<file path="config.mk">
export PLATFORM = ihp-sg13g2
export DESIGN_NAME = alu_exec_stage
export DESIGN_NICKNAME = d
export VERILOG_FILES = /design/src/rtl/alu_exec_pkg.sv /design/src/rtl/alu_core.sv /design/src/rtl/alu_exec_stage.sv
export SDC_FILE = /design/constraint.sdc
export NUM_CORES = 1
export LEC_CHECK = 0
export ABC_CLOCK_PERIOD_IN_PS = 4350
export BUFFER_PORTS_ARGS = -buffer_cell sg13g2_buf_1
export CAP_MARGIN = 20
export CORE_ASPECT_RATIO = 1.4
export CORE_MARGIN = 22
export CORE_UTILIZATION = 40
export DETAILED_ROUTE_END_ITERATION = 10
export PLACE_DENSITY_LB_ADDON = 0.15
export SLEW_MARGIN = 30
export SYNTH_ARGS = -nofsm -noshare
export SYNTH_HDL_FRONTEND = slang
export SYNTH_SLANG_ARGS = --single-unit
</file>
<file path="constraint.sdc">
create_clock -name clk -period 4.35 [get_ports clk]
set_input_delay 0.2175 -clock clk [delete_from_list [all_inputs] [get_ports clk]]
set_output_delay 0.2175 -clock clk [all_outputs]
set_load 0.05 [all_outputs]
</file>
<file path="src/rtl/alu_exec_pkg.sv">
// ALU execute-stage shared types: op enum, alu_op classes, funct codes.
// Macro ALU_EXEC_SLT_EN enables the SLT funct (0x2A); otherwise it is illegal.
package alu_exec_pkg;

   typedef enum logic [2:0] {
      OP_ADD,
      OP_SUB,
      OP_AND,
      OP_OR,
      OP_SLT,
      OP_ILLEGAL
   } alu_fn_e;

   localparam logic [1:0] ALUOP_ADD   = 2'b00;
   localparam logic [1:0] ALUOP_SUB   = 2'b01;
   localparam logic [1:0] ALUOP_FUNCT = 2'b10;
   localparam logic [1:0] ALUOP_OR    = 2'b11;

   localparam logic [5:0] FUNCT_ADD = 6'h20;
   localparam logic [5:0] FUNCT_SUB = 6'h22;
   localparam logic [5:0] FUNCT_AND = 6'h24;
   localparam logic [5:0] FUNCT_OR  = 6'h25;
   localparam logic [5:0] FUNCT_SLT = 6'h2A;

   function automatic alu_fn_e funct_decode(
      input logic [5:0] f
   );
      alu_fn_e fn;
      fn = OP_ILLEGAL;
      case (f)
         FUNCT_ADD: fn = OP_ADD;
         FUNCT_SUB: fn = OP_SUB;
         FUNCT_AND: fn = OP_AND;
         FUNCT_OR:  fn = OP_OR;
`ifdef ALU_EXEC_SLT_EN
         FUNCT_SLT: fn = OP_SLT;
`endif
         default:   fn = OP_ILLEGAL;
      endcase
      return fn;
   endfunction

endpackage

</file>
<file path="src/rtl/alu_core.sv">
// Combinational ALU datapath: add/sub with carry, and/or, optional SLT.
// Macro ALU_EXEC_SLT_EN adds the signed comparator for SLT.
module alu_core
   import alu_exec_pkg::*;
#(
   parameter int DATA_W = 32
) (
   input  logic [DATA_W-1:0] a_i,
   input  logic [DATA_W-1:0] b_i,
   input  alu_fn_e           fn_i,
   output logic [DATA_W-1:0] result_o,
   output logic              carry_o,
   output logic              zero_o
);

   logic [DATA_W:0] sum;
   logic [DATA_W:0] dif;

   assign sum = {1'b0, a_i} + {1'b0, b_i};
   assign dif = {1'b0, a_i} + {1'b0, ~b_i}
              + {{DATA_W{1'b0}}, 1'b1};

`ifdef ALU_EXEC_SLT_EN
   logic lt;
   assign lt = $signed(a_i) < $signed(b_i);
`endif

   // Select result and carry; illegal ops yield zero
   always_comb begin
      result_o = '0;
      carry_o  = 1'b0;
      case (fn_i)
         OP_ADD: begin
            result_o = sum[DATA_W-1:0];
            carry_o  = sum[DATA_W];
         end
         OP_SUB: begin
            result_o = dif[DATA_W-1:0];
            carry_o  = dif[DATA_W];
         end
         OP_AND: result_o = a_i & b_i;
         OP_OR:  result_o = a_i | b_i;
`ifdef ALU_EXEC_SLT_EN
         OP_SLT: result_o = {{(DATA_W-1){1'b0}}, lt};
`endif
         default: begin
            result_o = '0;
            carry_o  = 1'b0;
         end
      endcase
   end

   assign zero_o = (result_o == '0);

endmodule

</file>
<file path="src/rtl/alu_exec_stage.sv">
// ALU execute stage: op decode, B-operand mux, output registers.
// Macro ALU_EXEC_SLT_EN enables funct 0x2A (SLT); default build has no SLT.
module alu_exec_stage
   import alu_exec_pkg::*;
#(
   parameter int DATA_W = 32
) (
   input  logic              clk,
   input  logic              reset,
   input  logic              en_i,
   input  logic [1:0]        alu_op_i,
   input  logic              alu_src_i,
   input  logic [DATA_W-1:0] reg_a_i,
   input  logic [DATA_W-1:0] reg_b_i,
   input  logic [DATA_W-1:0] imm_i,
   output logic [DATA_W-1:0] result_o,
   output logic              carry_o,
   output logic              zero_o,
   output logic              illegal_o
);

   logic [DATA_W-1:0] op_b;
   alu_fn_e           fn;

   logic [DATA_W-1:0] result_d, result_q;
   logic              carry_d, carry_q;
   logic              zero_d, zero_q;
   logic              illegal_d, illegal_q;

   assign op_b = alu_src_i ? imm_i : reg_b_i;

   // Decode main-control class, falling back to funct field
   always_comb begin
      fn = OP_ILLEGAL;
      unique case (1'b1)
         alu_op_i == ALUOP_ADD:   fn = OP_ADD;
         alu_op_i == ALUOP_SUB:   fn = OP_SUB;
         alu_op_i == ALUOP_OR:    fn = OP_OR;
         alu_op_i == ALUOP_FUNCT: fn = funct_decode(imm_i[5:0]);
         default:                 fn = OP_ILLEGAL;
      endcase
   end

   alu_core #(
      .DATA_W (DATA_W)
   ) u_core (
      .a_i      (reg_a_i),
      .b_i      (op_b),
      .fn_i     (fn),
      .result_o (result_d),
      .carry_o  (carry_d),
      .zero_o   (zero_d)
   );

   assign illegal_d = (fn == OP_ILLEGAL);

   // Capture ALU outputs when enabled; reset wins over enable
   always_ff @(posedge clk) begin
      if (!reset) begin
         result_q  <= '0;
         carry_q   <= 1'b0;
         zero_q    <= 1'b1;
         illegal_q <= 1'b0;
      end else if (en_i) begin
         result_q  <= result_d;
         carry_q   <= carry_d;
         zero_q    <= zero_d;
         illegal_q <= illegal_d;
      end
   end

   assign result_o  = result_q;
   assign carry_o   = carry_q;
   assign zero_o    = zero_q;
   assign illegal_o = illegal_q;

endmodule

</file>
# Yosys cells after proc, flatten, opt, wreduce, memory -nomap -nowiden

Cells that the tools add are included.

Add/subtract/negate cells: 3
Equal/unequal tests: 11
Multiplexer cells: 5
Bitwise operators: 3
Reductions and logical operators: 3

Operators with widths:

| operator                                                              | count |
|---|---|
| 32-bit case mux with 4 select lines                                   | 1 |
| 32-bit by 32-bit adder with 33-bit output                             | 2 |
| 33-bit by 1-bit adder with 33-bit output, second input constant       | 1 |
| 32-bit bitwise AND                                                    | 1 |
| 32-bit logical NOT                                                    | 1 |
| 32-bit 2-to-1 mux                                                     | 1 |
| 32-bit NOT                                                            | 1 |
| 32-bit bitwise OR                                                     | 1 |
| 6-bit equality test, second input constant                            | 4 |
| 3-bit case mux with 4 select lines                                    | 2 |
| 3-bit by 2-bit equality test with 1-bit output, second input constant | 2 |
| 2-bit equality test, second input constant                            | 2 |
| 3-bit by 1-bit equality test with 1-bit output, second input constant | 1 |
| 3-bit equality test, second input constant                            | 1 |
| 3-bit logical NOT                                                     | 1 |
| 2-bit by 1-bit equality test with 1-bit output, second input constant | 1 |
| 2-bit logical NOT                                                     | 1 |
| 1-bit case mux with 2 select lines                                    | 1 |

Flip-flop bits (word level): 35
Bits of input ports: 102

# Depth between registers and ports, before layout

Word-level depth: 6
Gate-level depth with buffers: 24
Mapped depth without buffers: 17

# Modules after synthesis

A second synthesis with hierarchy kept.

Cells, all modules: 1,054
Area, all modules: 12,333.4 um^2

Modules (own cells, without submodules):

| module         | instances | cells an instance | area each (um^2) | sequential area each (um^2) |
|---|---|---|---|---|
| alu_core       | 1         | 891               | 8,641.1          | 0.0 |
| alu_exec_stage | 1         | 163               | 3,692.3          | 1,714.6 |

# Worst setup path after synthesis

Ideal clock, no wire load.

Kind: input -> register
From: in alu_src_i
To: reg zero_q, in the netlist zero_o
Setup time: 119 ps
Arrival: 2,806 ps
Required time: 4,231 ps
Path slack: 1,425 ps
Stages on the path: 22
Path buffers: 5
Path through: buf_16 > mux2_1 > buf_4 > and2_1 > nand3b_1 > and3_2 > o21ai_1 > buf_4 > a221oi_1 > o21ai_1 > buf_4 > o21ai_1 > nand4_1 > and4_1 > buf_8 > nor4_2 > nor4_1 > nor4_2 > mux2_1 > o21ai_1 > nor3_2 > a21o_1

Cells in the longest elaborated chain, start to end: 6
Elaborated cells between the ends (all ways): 9
Those cells by class: add/sub (3); mux (2); bitwise (3); reduce/logical (1)

Ends and longest elaborated chain:

| element                                   | RTL line             | RTL |
|---|---|---|
| start, declared                           | alu_exec_stage.sv:12 | `input logic alu_src_i,` |
| 32-bit 2-to-1 mux *                       | alu_exec_stage.sv:30 | `assign op_b = alu_src_i ? imm_i : reg_b_i;` |
| 32-bit NOT                                | alu_core.sv:20       | `assign dif = {1'b0, a_i} + {1'b0, ~b_i}` |
| 32-bit by 32-bit adder with 33-bit output | alu_core.sv:20       |  |
| 33-bit by 1-bit adder with 33-bit output  | alu_core.sv:21       | `+ {{DATA_W{1'b0}}, 1'b1};` |
| 32-bit case mux with 4 select lines *     | alu_core.sv:32       | `case (fn_i)` |
| 32-bit logical NOT *                      | alu_core.sv:53       | `assign zero_o = (result_o == '0);` |
| end signal, assigned                      | alu_exec_stage.sv:67 | `zero_q <= zero_d;` |
| end, declared                             | alu_exec_stage.sv:27 | `logic zero_d, zero_q;` |

Mark *: on every way between the ends. The rest lies on a longest branch, timed or not.
A chain may end at the register's enable or synchronous reset.

# Worst setup path after layout

Same ends and word-level chain as after synthesis.

==> qor.yml <==
critPathArrivalTime_ns: 3.94
grt_antenna_before_repair: 0
p_sw_mw: 0.571
combPwrFrac: 0.494
drv_slew: 0
holdPathStages: 2
start_util: 0.407
dr.pass1.iters: 5
avgSynthCellArea_sq_um: 10.7
design_area_sq_um: 15100
setup_tns_ns: 0
synth_top_area_frac: 0.121
finalCritPeriodShare: 0.895
die_area_sq_um: 54100
fmax_ghz: 0.257
reg2reg_depth: 3
place_area_sq_um: 14900
vdd_drop_max_mv: 5.34
finalWirelength_um: 42100
min_to: "result_o[18]$_SDFFE_PN0P_"
crit_family: "compound AO/OA/AOI/OAI gates"
num_vias: 10100
io_buffers: 136
drc: 0
fin_crit_ns: 3.89
grt_pass1_wl_um: 63900
status: "finished clean"
leakage_nw: 1240
multi_input_area_sq_um: 10900
slew-limit-headroom: 0.721
ys_seq_area_frac: 0.121
internal_power_mw: 0.861
place.gp.congestion: 0.544
p_clk_frac: 0.174
syn_area_sq_um: 14100
grt-ovfl-total: 0
critPathBufInv: 3
critPathKind: "primary input to register"
synth_area_leaders: "dfrbpq_1, o21ai_1, nor2_1"
via_per_inst: 6.85
crit_slowest_cell: "a221oi_1"
layout-drive-gt1-share: 0.0223
rows: 58
grt_max_degree: 9
die_w_um: 203
final_nets: 1577
yosys-top-cells-count: "nor2_1, nand2_1, o21ai_1, a21oi_1, buf_1"
post_cts.repair.setup_buffers: 0
pwr-share-seq: 0.332
hold_start: "reset"
synth_flop_cell: "dfrbpq_1"
ff_latch_area_sq_um: 1710
power_density_nw_per_um2: 94.8
fillers: 2389
yosysMostFrequentCell: "nor2_1"
core_region_area_sq_um: 34700
yosys.area.top_type: "dfrbpq_1"
drtIter0Drc: 763
crit_fanout: 8
synth_seq_cells: 35
yosys_warnings: 1
clockRootBuffer: "buf_8"
numCtsBuffers: 9
cap_viol_max_count: 0
grt_pass1_vias: 9353
antenna_left: 0
grt_usage: 0.101
clk_latency_ns: 0.17
clk_pin_slew_worst_paths_ns: 0.03
endpoint_kind: "register"
synth.distinct_cells: 38
setup_violations: 0
hold_viol: 0
crit_path_start_kind: "primary input"
max_stage_delay_ns: 0.31
worstMarginPinSlew_ns: 0.699
cts_max_level: 3
routedWlPerCell_um: 28.5
holdBufCountCts: 0
required_ns: 4.40
rsz0062_at_grt: "false"
num_antenna_cells: 0
die_y_um: 266
cpMostUsedCell: "a221oi_1"
cts_resized: 0
hpwl_um: 35900
skew_ns: 0
clk_path_buf_depth: 2
cts_sinks: 35
area_growth_pct: 6.86
r2r-end: "result_o[23]$_SDFFE_PN0P_"
fanout_violations: 0
cts_tree: "done"
reg2reg_from: "result_o[23]$_SDFFE_PN0P_"
cp_cell_sequence: "buf_1 > buf_1 > mux2_1 > buf_1 > a21oi_1 > a221oi_1 > a221oi_1 > and4_1 > a221oi_1 > a22oi_1 > xnor2_1 > a221oi_1 > nand4_1 > nor4_1 > and4_1 > nand4_1 > nor4_1 > nand4_1 > nor3_2 > a21o_1"
synth_cells: 1326
swShare: 0.399
ios: 137
hp-class: "primary input to register"
nWellTaps: 0
r2r_slack_ns: 3.82
[cells in the final DEF (no fill, tap or decap), types with 35 or more instances in the layout]
cell type | synthesis | routed
buf_1 | 97 | 232
nor2_1 | 164 | 164
nand2_1 | 148 | 148
o21ai_1 | 138 | 138
a21oi_1 | 131 | 131
nand3_1 | 58 | 58
inv_1 | 50 | 55
nor3_1 | 55 | 55
a221oi_1 | 48 | 48
and2_1 | 43 | 43
mux2_1 | 39 | 39
dfrbpq_1 | 35 | 35
tiehi | 1 | 35
[power groups by stage]
stage | logic, mW | clock network, mW | registers (mW)
2_1_floorplan | 0.496 | 0 | 0.520
6_report | 0.708 | 0.249 | 0.477
3_5_place_dp | 0.700 | 0 | 0.480
5_1_grt | 0.782 | 0.265 | 0.479
3_3_place_gp | 0.695 | 0 | 0.480
4_1_cts | 0.702 | 0.251 | 0.477
[per-stage QoR]
step                      worst slack, ns   util  hold slack [ns]  power (mW)  cells
after CTS                           0.522  0.435            0.245        1.43   1478
after floorplan                      1.42      -            0.343        1.02   1360
after global placement              0.460  0.428            0.296        1.18   1464
final                               0.457  0.435            0.250        1.43   1478
after global routing                0.135  0.435            0.247        1.53   1478
after detailed placement            0.350  0.428            0.298        1.18   1464
[worst reg2reg max path: cells and delay by family, from the launching register on]
family             cells  stage delay (ns)
and+or+nand+nor        2             0.14
DFF                    1             0.19
AOI/OAI and AO/OA      1             0.08
[worst max path at each step]
stage	from	endpoint	slack, ns	depth (start not counted)
after global routing	alu_src_i	zero_o$_SDFFE_PN1P_	0.14	23
after global placement	alu_src_i	zero_o$_SDFFE_PN1P_	0.46	20
after floorplan	alu_src_i	zero_o$_SDFFE_PN1P_	1.42	22
final	alu_src_i	zero_o$_SDFFE_PN1P_	0.46	20
after detailed placement	alu_src_i	zero_o$_SDFFE_PN1P_	0.35	20
after CTS	alu_src_i	zero_o$_SDFFE_PN1P_	0.52	20
[final cells by class]
class                   instances  area share
multi-input cells            1110       0.722
tie cells                      35      0.0168
inverters                      50      0.0180
clock inverters                 5     0.00180
repair buffers                234       0.114
flip-flops and latches         35       0.113
clock buffers                   9      0.0140
[sequential cells by signal (all words and copies together) (netlist names)]
name,count
result_o,32
carry_o,1
zero_o,1
illegal_o,1
[per-layer routing]
metal / GRT usage / up-vias / routed length, um
Metal1: - / 4983 / -
Metal2: 0.282 / 4687 / 22700
Metal3: 0.130 / 449 / 15700
Metal4: 0.00751 / 2 / 3690
Metal5: 0 / - / 5
[cell families after synthesis]
kind of cell           after synthesis  share of synthesized area
AND/OR/NAND/NOR                    673                      0.426
other                                1                   0.000513
buffers and inverters              180                      0.106
XOR/XNOR                            24                     0.0246
multiplexers                        40                     0.0514
flip-flops                          35                      0.121
AO/OA/AOI/OAI                      373                      0.269
(Power assumes the default switching activity.)
